===== src/rtl/rs_decode_pkg.sv =====
// Shared constants and state encoding for the Reed-Solomon decoder frame sequencer.
package rs_decode_pkg;

  localparam int RS_N     = 255;
  localparam int RS_DELAY = 264;
  localparam int RS_CNT_W = 9;

  typedef enum logic {
    IDLE = 1'b0,
    RUN  = 1'b1
  } inState_t;

endpackage


===== src/rtl/rs_delay_slot.sv =====
// One delay slot: a loadable down-counter that fires when it counts down to zero.
module rs_delay_slot
  import rs_decode_pkg::*;
#(
  parameter int CNT_W = RS_CNT_W,
  parameter int LOAD  = RS_DELAY - 1
) (
  input  logic CLK,
  input  logic RESET,
  input  logic enable,
  input  logic load,
  output logic busy,
  output logic fire
);

  localparam logic [CNT_W-1:0] LOAD_C = CNT_W'(LOAD);
  localparam logic [CNT_W-1:0] ONE_C  = CNT_W'(1);

  logic [CNT_W-1:0] cnt;

  // Fires on the enabled cycle whose edge takes the count from 1 to 0.
  assign fire = enable & busy & (cnt == ONE_C);

  always_ff @(posedge CLK or negedge RESET) begin
    if (!RESET) begin
      cnt  <= '0;
      busy <= 1'b0;
    end else if (enable) begin
      if (load) begin
        cnt  <= LOAD_C;
        busy <= 1'b1;
      end else if (busy) begin
        cnt <= cnt - ONE_C;
        if (fire) begin
          busy <= 1'b0;
        end
      end
    end
  end

endmodule


===== src/rtl/rs_decode_frame_ctrl.sv =====
// Frame sequencer: input codeword FSM, delay-slot allocator and output framing counter.
// Handshake: no valid/ready; every state change is qualified by enable, outputs hold while enable=0.
module rs_decode_frame_ctrl
  import rs_decode_pkg::*;
#(
  parameter int N     = RS_N,
  parameter int DELAY = RS_DELAY,
  parameter int CNT_W = RS_CNT_W
) (
  input  logic CLK,
  input  logic RESET,
  input  logic enable,
  input  logic sync,
  output logic delayEnable,
  output logic syndromeStart,
  output logic syndromeLast,
  output logic outSync,
  output logic outValid,
  output logic outLast,
  output logic frameErr,
  output logic overflow,
  output logic dbgState
);

  localparam logic [CNT_W-1:0] N_C   = CNT_W'(N);
  localparam logic [CNT_W-1:0] NM1_C = CNT_W'(N - 1);
  localparam logic [CNT_W-1:0] ONE_C = CNT_W'(1);

  inState_t         state, stateNext;
  logic [CNT_W-1:0] inCnt, inCntNext;
  logic             accept, lastNext, errNext;
  logic [CNT_W-1:0] outCnt;
  logic             busy0, busy1, fire0, fire1;
  logic             free0, free1, load0, load1, drop, fireAny;

  assign delayEnable = enable;
  assign dbgState    = (state == RUN);

  always_ff @(posedge CLK or negedge RESET) begin
    if (!RESET) begin
      state <= IDLE;
      inCnt <= '0;
    end else begin
      state <= stateNext;
      inCnt <= inCntNext;
    end
  end

  // inCnt==N marks the cycle right after the last symbol: sync there is a clean back-to-back start.
  always_comb begin
    stateNext = state;
    inCntNext = inCnt;
    accept    = 1'b0;
    lastNext  = 1'b0;
    errNext   = 1'b0;
    if (enable) begin
      case (state)
        IDLE: begin
          if (sync) begin
            accept    = 1'b1;
            stateNext = RUN;
            inCntNext = ONE_C;
          end
        end
        RUN: begin
          if (sync) begin
            accept    = 1'b1;
            inCntNext = ONE_C;
            errNext   = (inCnt != N_C);
          end else if (inCnt == N_C) begin
            stateNext = IDLE;
            inCntNext = '0;
          end else begin
            inCntNext = inCnt + ONE_C;
            lastNext  = (inCnt == NM1_C);
          end
        end
        default: begin
          stateNext = IDLE;
          inCntNext = '0;
        end
      endcase
    end
  end

  // A slot that fires on this edge counts as free and may be re-armed at once.
  always_comb begin
    free0   = ~busy0 | fire0;
    free1   = ~busy1 | fire1;
    load0   = accept & free0;
    load1   = accept & ~free0 & free1;
    drop    = accept & ~free0 & ~free1;
    fireAny = fire0 | fire1;
  end

  rs_delay_slot #(.CNT_W(CNT_W), .LOAD(DELAY - 1)) slot0 (
    .CLK    (CLK),
    .RESET  (RESET),
    .enable (enable),
    .load   (load0),
    .busy   (busy0),
    .fire   (fire0)
  );

  rs_delay_slot #(.CNT_W(CNT_W), .LOAD(DELAY - 1)) slot1 (
    .CLK    (CLK),
    .RESET  (RESET),
    .enable (enable),
    .load   (load1),
    .busy   (busy1),
    .fire   (fire1)
  );

  always_ff @(posedge CLK or negedge RESET) begin
    if (!RESET) begin
      syndromeStart <= 1'b0;
      syndromeLast  <= 1'b0;
      frameErr      <= 1'b0;
      overflow      <= 1'b0;
      outSync       <= 1'b0;
      outValid      <= 1'b0;
      outLast       <= 1'b0;
      outCnt        <= '0;
    end else if (enable) begin
      syndromeStart <= accept;
      syndromeLast  <= lastNext;
      frameErr      <= errNext;
      if (drop) begin
        overflow <= 1'b1;
      end
      // A firing slot always wins: it starts a new output frame, truncating any frame in progress.
      if (fireAny) begin
        outSync  <= 1'b1;
        outValid <= 1'b1;
        outLast  <= 1'b0;
        outCnt   <= NM1_C;
      end else begin
        outSync <= 1'b0;
        if (outValid) begin
          if (outCnt == '0) begin
            outValid <= 1'b0;
            outLast  <= 1'b0;
          end else begin
            outCnt  <= outCnt - ONE_C;
            outLast <= (outCnt == ONE_C);
          end
        end
      end
    end
  end

endmodule


===== config.mk =====
export PLATFORM = asap7
export DESIGN_NAME = rs_decode_frame_ctrl
export DESIGN_NICKNAME = d
export VERILOG_FILES = /design/src/rtl/rs_decode_pkg.sv /design/src/rtl/rs_delay_slot.sv /design/src/rtl/rs_decode_frame_ctrl.sv
export SDC_FILE = /design/constraint.sdc
export NUM_CORES = 1
export LEC_CHECK = 0
export BUFFER_PORTS_ARGS = -buffer_cell BUFx4_ASAP7_75t_R
export CORE_MARGIN = 1
export CORE_UTILIZATION = 61
export CORNER = WC
export DETAILED_ROUTE_END_ITERATION = 10
export HOLD_SLACK_MARGIN = 12.0
export PLACE_DENSITY = 0.81
export SYNTH_ARGS = -nofsm -noshare
export SYNTH_HDL_FRONTEND = slang
export SYNTH_SLANG_ARGS = --single-unit
export TNS_END_PERCENT = 100

===== constraint.sdc =====
# times in ps, capacitances in fF
create_clock -name CLK -period 495 [get_ports CLK]
set_clock_uncertainty 15 [all_clocks]
set_input_delay 99 -clock CLK [delete_from_list [all_inputs] [get_ports CLK]]
set_output_delay 99 -clock CLK [all_outputs]
set_load 5 [all_outputs]

==> out/results.txt, run 1 <==
status: completed
Internal: 0.162 mW
WL M2: 191 um
drt drc: 0
Ant. Diodes: 0
CTS Buffer Depth: 2
Fin Setup TNS: 0 ps
dominant synthesized flop cell: DFFASRHQNx1
DRT antenna net count: 0
die area: 91.0 um2
count of state elements after synthesis: 46
Final Non-Filler Cells: 345
Yosys warnings: 1
worst-case reg-to-reg path depth: 6
FMAX: 2.16 GHz
Synth area leaders: DFFASRHQNx1 (50%), NAND2x1 (5.6%), XNOR2x2 (4.2%)
Die Span X: 9.54 um
Synth area leader: DFFASRHQNx1
r2r setup slk: 33 ps
core box area: 54.7 um2
Critical Path Start Type: register
largest net degree at the start of global routing: 47
vias in the first global route: 2,045
Vias/cell: 6.32
Crit. End Element: register
Worst VDD drop: 1.32 mV
clock latency at the later pin of the worst-skew pair: 83 ps
PortBufs: 12
post-synthesis cell type count: 31
placed cells: 338
post-CTS sizing: 0
Worst slew margin: 50.1%
die height: 9.54 um
Iter 0 DRT Violations: 35
FP Rows: 27
H-tree depth reported by CTS: 2
unrepaired setup endpoints after global routing: false
FF-to-FF End: outCnt[7]
initial core utilization: 63.3%
setup bufs post-CTS: 0
crit-path max FO: 7
final worst-path cycle share: 93.4%
worst slew pin tran: 160 ps
proportion of layout cells with a drive suffix above 1: 31.3%
total track usage: 7.69%
# Max-Cap Violations: 0
drt pass-1 iters: 2
WP data required: 534 ps
I/O pin cnt: 13
Clk network pwr share: 16.7%
sequential power share: 50.4%
Seq/Total Area, Yosys: 50.3%
clock-pin slew on the worst setup and hold paths: 64 ps
WL M4: 44 um
highest routed layer: M5
Switching Share: 33.2%
top cell type's share of synthesized area: 50.3%
Setup CP Type: register to register
LEAKAGE: 391 nW
CTS buffer count: 5
Hold Path Class: input pin to async pin
Post-DP HPWL: 377 um
first-pass GRT wire length: 886 um
routability cong.: 0.559
fraction of registers with async set/reset: 100%
leading cell types in the layout, fill and taps excluded: DFFASRHQNx1 (46), TIEHIx1 (46), INVx1 (22), NAND2x1 (22), BUFx2 (15)
WL M3: 275 um
overall power: 0.242 mW
clock sinks: 46
Root Buffer: BUFx2
min Tclk post-route: 462 ps
Final #Nets: 295
Routed WL per cell: 1.50 um
Mapped Area: 34.7 um2
WP data arrival: 501 ps
routed wire length: 519 um
Comb power frac: 32.9%
Overflow after GRT: 0
Psw: 0.0804 mW
CTS tree: done
Mapped Cells: 223
PD cells: 6020 nW/um2
Hold Buf Count CTS: 0
max-slew violation count: 0
P&R area growth vs syn: 16.2%
# setup viols final: 0
via count: 2,180
Fin. Hold Viols: 0
Layout fillers: 282
Avg Inst Size Synth: 0.155 um2
reg2reg start: slot1.cnt[5]
[per-layer routing]
layer  global-route usage [%]  up-vias
M7                          0        -
M6                          0        0
M5                       1.82        0
M4                       2.48       11
M3                       16.1      108
M2                       17.1     1220
M1                          -      841
[worst max-delay path, cell delays in order (launching register included)]
cell	delay, ps
DFFASRHQNx1	113
AND3x1	55
AND5x1	64
AND4x1	63
OR2x2	54
INVx1	41
NAND2x1	30
[sequential cells by signal, indices dropped and copies added, names as in the netlist]
signal and count:
slot1.busy 1, syndromeLast 1, outSync 1, outValid 1, outCnt 9, slot1.cnt 9, frameErr 1, outLast 1
syndromeStart 1, slot0.cnt 9, dbgState 1, overflow 1, slot0.busy 1, inCnt 9
[cells in the mapped netlist (5+ instances only)]
cell type,count
BUFx2,5
OR3x1,6
OR2x2,8
OA21x2,10
AND2x2,13
OR4x1,5
XNOR2x2,9
OAI21x1,6
AND4x1,8
INVx1,22
AO21x1,6
NOR2x1,5
DFFASRHQNx1,46
OA211x2,6
XOR2x2,8
AOI21x1,7
NAND2x1,22
AND3x1,12
[layout make-up]
class / count / area [um2] / area share, %
Timing Repair Buffer: 22 / 1.95 / 4.85
Clock inverter: 1 / 0.0729 / 0.181
Tap cell: 54 / 1.57 / 3.91
Multi-Input combinational cell: 147 / 15.6 / 38.9
Clock buffer: 6 / 0.539 / 1.34
Sequential cell: 46 / 17.4 / 43.3
Inverter: 23 / 1.02 / 2.54
Tie cell: 46 / 2.01 / 5.00
[metrics by stage]
step	cell area [um2]	utilization (%)	setup slack [ps]	hold WS (ps)
2_1_floorplan	36.6	-	49.2	55.8
3_3_place_gp	39.6	72.4	35.0	65.6
3_5_place_dp	39.6	72.4	34.1	68.1
4_1_cts	40.3	73.6	34.0	22.5
5_1_grt	40.3	73.6	22.1	19.9
6_report	40.3	73.6	32.5	20.8
[worst max path at each step]
stage / start / endpoint / slack, ps
final: slot1.cnt[5] / outCnt[7] / 33
after detailed placement: enable / slot1.cnt[7] / 34
after global placement: enable / slot1.cnt[7] / 35
after global routing: slot1.cnt[5] / outCnt[7] / 22
after floorplan: slot0.cnt[4] / slot1.cnt[7] / 49
after CTS: slot1.cnt[5] / outCnt[7] / 34
[logic make-up after synthesis]
kind of cell	share of synthesized area [%]
AO/OA/AOI/OAI	13.5
XOR/XNOR	7.87
buffers and inverters	4.42
flip-flops	50.3
other	0.126
AND/OR/NAND/NOR	23.7
[power groups by stage]
stage / clock [mW] / sequential (mW) / combinational [mW]
2_1_floorplan: 0 / 0.124 / 0.0650
3_3_place_gp: 0 / 0.124 / 0.0790
3_5_place_dp: 0 / 0.124 / 0.0791
5_1_grt: 0.0427 / 0.123 / 0.0836
4_1_cts: 0.0405 / 0.122 / 0.0796
6_report: 0.0404 / 0.122 / 0.0798
Note: power is estimated with default switching activity, not from simulation.
==> run 2, diff against run 1 <==
--- a/config.mk
+++ b/config.mk
@@ -7,11 +7,11 @@
 export LEC_CHECK = 0
 export BUFFER_PORTS_ARGS = -buffer_cell BUFx4_ASAP7_75t_R
 export CORE_MARGIN = 1
-export CORE_UTILIZATION = 61
+export CORE_UTILIZATION = 55
 export CORNER = WC
 export DETAILED_ROUTE_END_ITERATION = 10
 export HOLD_SLACK_MARGIN = 12.0
-export PLACE_DENSITY = 0.81
+export PLACE_DENSITY = 0.78
 export SYNTH_ARGS = -nofsm -noshare
 export SYNTH_HDL_FRONTEND = slang
 export SYNTH_SLANG_ARGS = --single-unit
==> constraint.sdc (replaced) <==
# times in ps, capacitances in fF
create_clock -name CLK -period 400 [get_ports CLK]
set_clock_uncertainty 15 [all_clocks]
set_input_delay 80 -clock CLK [delete_from_list [all_inputs] [get_ports CLK]]
set_output_delay 80 -clock CLK [all_outputs]
set_load 5 [all_outputs]
==> out/results.txt, run 2 (synthesized netlist as in run 1, its figures left out) <==
Vias/cell: 5.86 (was 6.32)
die area: 98.8 um2 (was 91.0 um2)
Die Span X: 9.94 um (was 9.54 um)
largest net degree at the start of global routing: 47 (unchanged)
Crit. End Element: register (unchanged)
Hold Path Class: input pin to async pin (unchanged)
LEAKAGE: 529 nW (was 391 nW)
Placement Setup Slack: -21.7 ps (was 34.1 ps)
CTS buffer count: 5 (unchanged)
routability cong.: 0.572 (was 0.559)
FP Rows: 29 (was 27)
Root Buffer: BUFx2 (unchanged)
first-pass GRT wire length: 978 um (was 886 um)
total track usage: 7.60% (was 7.69%)
Routed WL per cell: 1.37 um (was 1.50 um)
Final #Nets: 364 (was 295)
most common cell after layout, fill and taps aside: BUFx2
drt drc: 0 (unchanged)
overall power: 0.348 mW (was 0.242 mW)
fin area: 46.6 um2 (was 40.3 um2)
Overflow after GRT: 0 (unchanged)
final worst setup slack: -16.9 ps (was 32.5 ps)
drt pass-1 iters: 4 (was 2)
DRT antenna net count: 0 (unchanged)
clock-pin slew on the worst setup and hold paths: 65 ps (was 64 ps)
vias in the first global route: 2,292 (was 2,045)
reg2reg start: slot0.busy (was slot1.cnt[5])
worst slew pin tran: 162 ps (was 160 ps)
status: complete, but fails checks (was completed)
PD cells: 7470 nW/um2 (was 6020 nW/um2)
PortBufs: 12 (unchanged)
Worst VDD drop: 2.11 mV (was 1.32 mV)
Critical Path Start Type: register (unchanged)
Ant. Diodes: 0 (unchanged)
initial core utilization: 56.1% (was 63.3%)
CTS Buffer Depth: 2 (unchanged)
crit-path max FO: 5 (was 7)
proportion of layout cells with a drive suffix above 1: 46.5% (was 31.3%)
routed wire length: 576 um (was 519 um)
I/O pin cnt: 13 (unchanged)
Fin. Hold Viols: 0 (unchanged)
post-layout util: 75.6% (was 73.6%)
final worst-path cycle share: 104% (was 93.4%)
leading cell types in the layout, fill and taps excluded: BUFx2 (71), DFFASRHQNx1 (46), TIEHIx1 (46) (was DFFASRHQNx1 (46), TIEHIx1 (46), INVx1 (22), NAND2x1 (22), BUFx2 (15))
clock sinks: 46 (unchanged)
CTS tree: done (unchanged)
H-tree depth reported by CTS: 2 (unchanged)
core box area: 61.7 um2 (was 54.7 um2)
Fin Setup TNS: -113 ps (was 0 ps)
min Tclk post-route: 417 ps (was 462 ps)
CP Launch Point: slot0.busy (was slot1.cnt[5])
Post-DP HPWL: 429 um (was 377 um)
Worst slew margin: 49.5% (was 50.1%)
P&R area growth vs syn: 34.6% (was 16.2%)
FMAX: 2.40 GHz (was 2.16 GHz)
die height: 9.94 um (was 9.54 um)
Fin Hold WS: 22.9 ps (was 20.8 ps)
placed cells: 395 (was 338)
Setup CP Type: register to register (unchanged)
WP data required: 443 ps (was 534 ps)
# Max-Cap Violations: 0 (unchanged)
Area after DPL: 43.9 um2 (was 39.6 um2)
WP data arrival: 460 ps (was 501 ps)
Final Non-Filler Cells: 419 (was 345)
failing checks: setup timing
unrepaired setup endpoints after global routing: true (was false)
clock latency at the later pin of the worst-skew pair: 83 ps (about the same)
# setup viols final: 12 (was 0)
Iter 0 DRT Violations: 67 (was 35)
via count: 2,454 (was 2,180)
max-slew violation count: 0 (unchanged)
-- run 2: changes by cell type in the layout (fill, tap and decap cells not counted), moves of 2 or more --
| cell | previous run | this run |
|---|---|---|
| BUFx2 | 15 | 71 |
| BUFx3 | 0 | 11 |
| AND3x1 | 12 | 10 |
| BUFx10 | 0 | 2 |
| BUFx6f | 0 | 2 |
| INVx1 | 22 | 20 |
| NAND2x1 | 22 | 20 |
| NAND2x2 | 1 | 3 |
| OR2x2 | 8 | 6 |
| OR2x6 | 0 | 2 |
-- run 2: final timing paths --
check	endpoint	slack, ps	cells after the start
max	slot1.cnt[7]	-17	6
min	slot0.cnt[2]	23	2
max reg2reg	slot1.cnt[7]	-17	6
min reg2reg	overflow	63	1
max in group asynchronous	syndromeLast	297	2
min in group CLK	syndromeStart	30	3
-- run 2: routing by layer --
| metal | routed length (um) | track usage (%) |
|---|---|---|
| M7 | 0 | 0 |
| M6 | 0 | 0 |
| M5 | 12 | 1.81 |
| M4 | 49 | 2.03 |
| M3 | 315 | 16.7 |
| M2 | 199 | 16.2 |
-- run 2: power by group --
group | switching, mW | internal, mW
clock | 0.0339 | 0.0274
combinational | 0.0619 | 0.0822
sequential | 0.0154 | 0.127
total | 0.111 | 0.237
-- run 2: final cells by class --
| class | instances | area [um2] |
|---|---|---|
| clock buffer | 7 | 0.773 |
| multi-input combinational | 147 | 16.2 |
| sequential | 46 | 17.4 |
| tap | 58 | 1.69 |
| clock inverter | 1 | 0.0729 |
| fill | 323 | 15.1 |
| inverter | 23 | 1.11 |
| timing repair buffer | 91 | 7.30 |
| tie | 46 | 2.01 |
-- run 2: worst max-delay path, stage by stage, from the launching register on --
cell and delay (ps):
DFFASRHQNx1 110, BUFx3 38, OR2x2 40, AO21x2 42
OR3x2 70, AO32x1 56, AOI21x1 19
-- run 2: what timing repair did --
item                                   in CTS  in global routing
gates resized for setup                     6                 11
setup endpoints to repair                  24                 32
hold buffers                                1                  0
pin swaps                                   8                 17
endpoints found under the hold margin      46                  0
setup buffers                               8                  7
==> run 3, diff against run 2 <==
--- a/config.mk
+++ b/config.mk
@@ -5,7 +5,7 @@
 export SDC_FILE = /design/constraint.sdc
 export NUM_CORES = 1
 export LEC_CHECK = 0
-export BUFFER_PORTS_ARGS = -buffer_cell BUFx4_ASAP7_75t_R
+export BUFFER_PORTS_ARGS = -buffer_cell BUFx2_ASAP7_75t_R
 export CORE_MARGIN = 1
 export CORE_UTILIZATION = 55
 export CORNER = WC
==> out/results.txt, run 3 (synthesized netlist as in run 1, its figures left out) <==
status: complete, but fails checks (unchanged)
failing checks: setup timing (unchanged)
H-tree depth reported by CTS: 2 (unchanged)
Routed WL per cell: 1.39 um (was 1.37 um)
initial core utilization: 56.1% (unchanged)
Hold Path Class: input pin to async pin (unchanged)
Cell Chain, Critical Path: AND2x2, AND4x2, AO21x2, OR3x2, NAND2x1, OA21x2 (was BUFx3, OR2x2, AO21x2, OR3x2, AO32x1, AOI21x1)
max-slew violation count: 0 (unchanged)
CP Launch Point: slot0.cnt[1] (was slot0.busy)
Final #Nets: 368 (was 364)
Worst slew margin: 64.6% (was 49.5%)
# Max-Cap Violations: 0 (unchanged)
first-pass GRT wire length: 994 um (was 978 um)
most common cell after layout, fill and taps aside: BUFx2 (unchanged)
P&R area growth vs syn: 35.1% (was 34.6%)
placed cells: 397 (was 395)
CP max-delay cell: DFFASRHQNx1 (unchanged)
Worst path max stage delay: 108 ps (was 110 ps)
PortBufs: 12 (unchanged)
CTS tree: done (unchanged)
clock sinks: 46 (unchanged)
Setup CP Type: register to register (unchanged)
Ant. Diodes: 0 (unchanged)
I/O pin cnt: 13 (unchanged)
clock latency at the later pin of the worst-skew pair: 84 ps (was 83 ps)
clock-pin slew on the worst setup and hold paths: 65 ps (about the same)
Worst VDD drop: 2.17 mV (was 2.11 mV)
unrepaired setup endpoints after global routing: true (unchanged)
drt pass-1 iters: 3 (was 4)
Iter 0 DRT Violations: 41 (was 67)
PD cells: 7520 nW/um2 (was 7470 nW/um2)
Post-DP HPWL: 438 um (was 429 um)
DRT antenna net count: 0 (unchanged)
Critical Path Start Type: register (unchanged)
drt drc: 0 (unchanged)
vias in the first global route: 2,393 (was 2,292)
FMAX: 2.38 GHz (was 2.40 GHz)
final worst setup slack: -19.9 ps (was -16.9 ps)
FP Rows: 29 (unchanged)
worst-case reg-to-reg path depth: 6 (unchanged)
total track usage: 7.60% (about the same)
r2r setup slk: -20 ps (was -17 ps)
Vias/cell: 5.94 (was 5.86)
leading cell types in the layout, fill and taps excluded: BUFx2 (85), DFFASRHQNx1 (46), TIEHIx1 (46) (was BUFx2 (71), DFFASRHQNx1 (46), TIEHIx1 (46))
# setup viols final: 15 (was 12)
cell family with most CP delay: simple AND/OR/NAND/NOR gates (was compound AO/OA/AOI/OAI gates)
worst slew pin tran: 113 ps (was 162 ps)
Crit. End Element: register (unchanged)
core box area: 61.7 um2 (unchanged)
reg2reg start: slot0.cnt[1] (was slot0.busy)
CTS buffer count: 5 (unchanged)
Area after DPL: 43.8 um2 (was 43.9 um2)
routability cong.: 0.570 (was 0.572)
die height: 9.94 um (unchanged)
WP data required: 441 ps (was 443 ps)
Placement Setup Slack: -26.7 ps (was -21.7 ps)
crit-path max FO: 5 (unchanged)
WP data arrival: 461 ps (was 460 ps)
largest net degree at the start of global routing: 30 (was 47)
CP Buf/Inv Count: 0 (was 1)
routed wire length: 588 um (was 576 um)
via count: 2,508 (was 2,454)
min Tclk post-route: 420 ps (was 417 ps)
proportion of layout cells with a drive suffix above 1: 48.1% (was 46.5%)
LEAKAGE: 528 nW (was 529 nW)
Final Non-Filler Cells: 422 (was 419)
Die Span X: 9.94 um (unchanged)
Overflow after GRT: 0 (unchanged)
die area: 98.8 um2 (unchanged)
Fin Hold WS: 15.6 ps (was 22.9 ps)
fin area: 46.8 um2 (was 46.6 um2)
final worst-path cycle share: 105% (was 104%)
Fin. Hold Viols: 0 (unchanged)
FF-to-FF End: slot1.cnt[5] (was slot1.cnt[7])
Root Buffer: BUFx2 (unchanged)
CTS Buffer Depth: 2 (unchanged)
==> run 3: cell count changes in the layout (fill, tap and decap cells not counted), moves of 2 or more <==
cell / delta
NAND2x1: -4
BUFx2: +14
AND2x4: +2
BUFx4: -11
AND2x2: -2
NAND2x2: +4
==> run 3: per-stage QoR <==
step | power (mW) | utilization (%) | TNS [ps]
final | 0.352 | 75.8 | -180
after global routing | 0.364 | 75.8 | -384
after CTS | 0.340 | 73.8 | -150
after detailed placement | 0.276 | 70.9 | -415
after global placement | 0.274 | 70.9 | -348
after floorplan | 0.235 | - | -380
==> run 3: worst max-delay path by stage <==
stage	endpoint	slack (ps)	depth (start not counted)
2_1_floorplan	slot1.cnt[6]	-38	6
3_3_place_gp	inCnt[7]	-22	7
3_5_place_dp	inCnt[7]	-27	7
4_1_cts	slot1.cnt[0]	-17	7
5_1_grt	slot1.cnt[0]	-31	7
6_report	slot1.cnt[5]	-20	6
==> run 3: routing by layer <==
layer / track usage [%] / routed length [um]
M7: 0 / 0
M3: 17.0 / 325
M5: 1.64 / 11
M4: 2.07 / 44
M2: 16.0 / 207
M6: 0 / 0
==> run 3: layout make-up <==
| type | instances | area (um2) |
|---|---|---|
| Multi-Input combinational cell | 147 | 16.5 |
| Fill cell | 301 | 14.9 |
| Tap cell | 58 | 1.69 |
| Sequential cell | 46 | 17.4 |
| Inverter | 23 | 1.11 |
| Tie cell | 46 | 2.01 |
| Timing Repair Buffer | 95 | 7.32 |
| Clock buffer | 7 | 0.773 |
==> run 3: where the power goes <==
group          internal [mW]  switching (mW)
sequential             0.127          0.0140
combinational         0.0863          0.0646
clock                 0.0265          0.0331
total                  0.240           0.112
==> run 3: worst reg2reg max path, stage delays in order, from the launching register on <==
cell,delay (ps)
DFFASRHQNx1,108
AND2x2,43
AND4x2,34
AO21x2,42
OR3x2,64
NAND2x1,42
OA21x2,43
==> run 3: timing repair <==
action / in CTS / in global routing
setup buffers: 5 / 10
pin swaps: 7 / 16
gates resized for setup: 10 / 15
hold buffers: 3 / 0
endpoints found under the setup margin: 32 / 29
hold endpoints to repair: 18 / 0
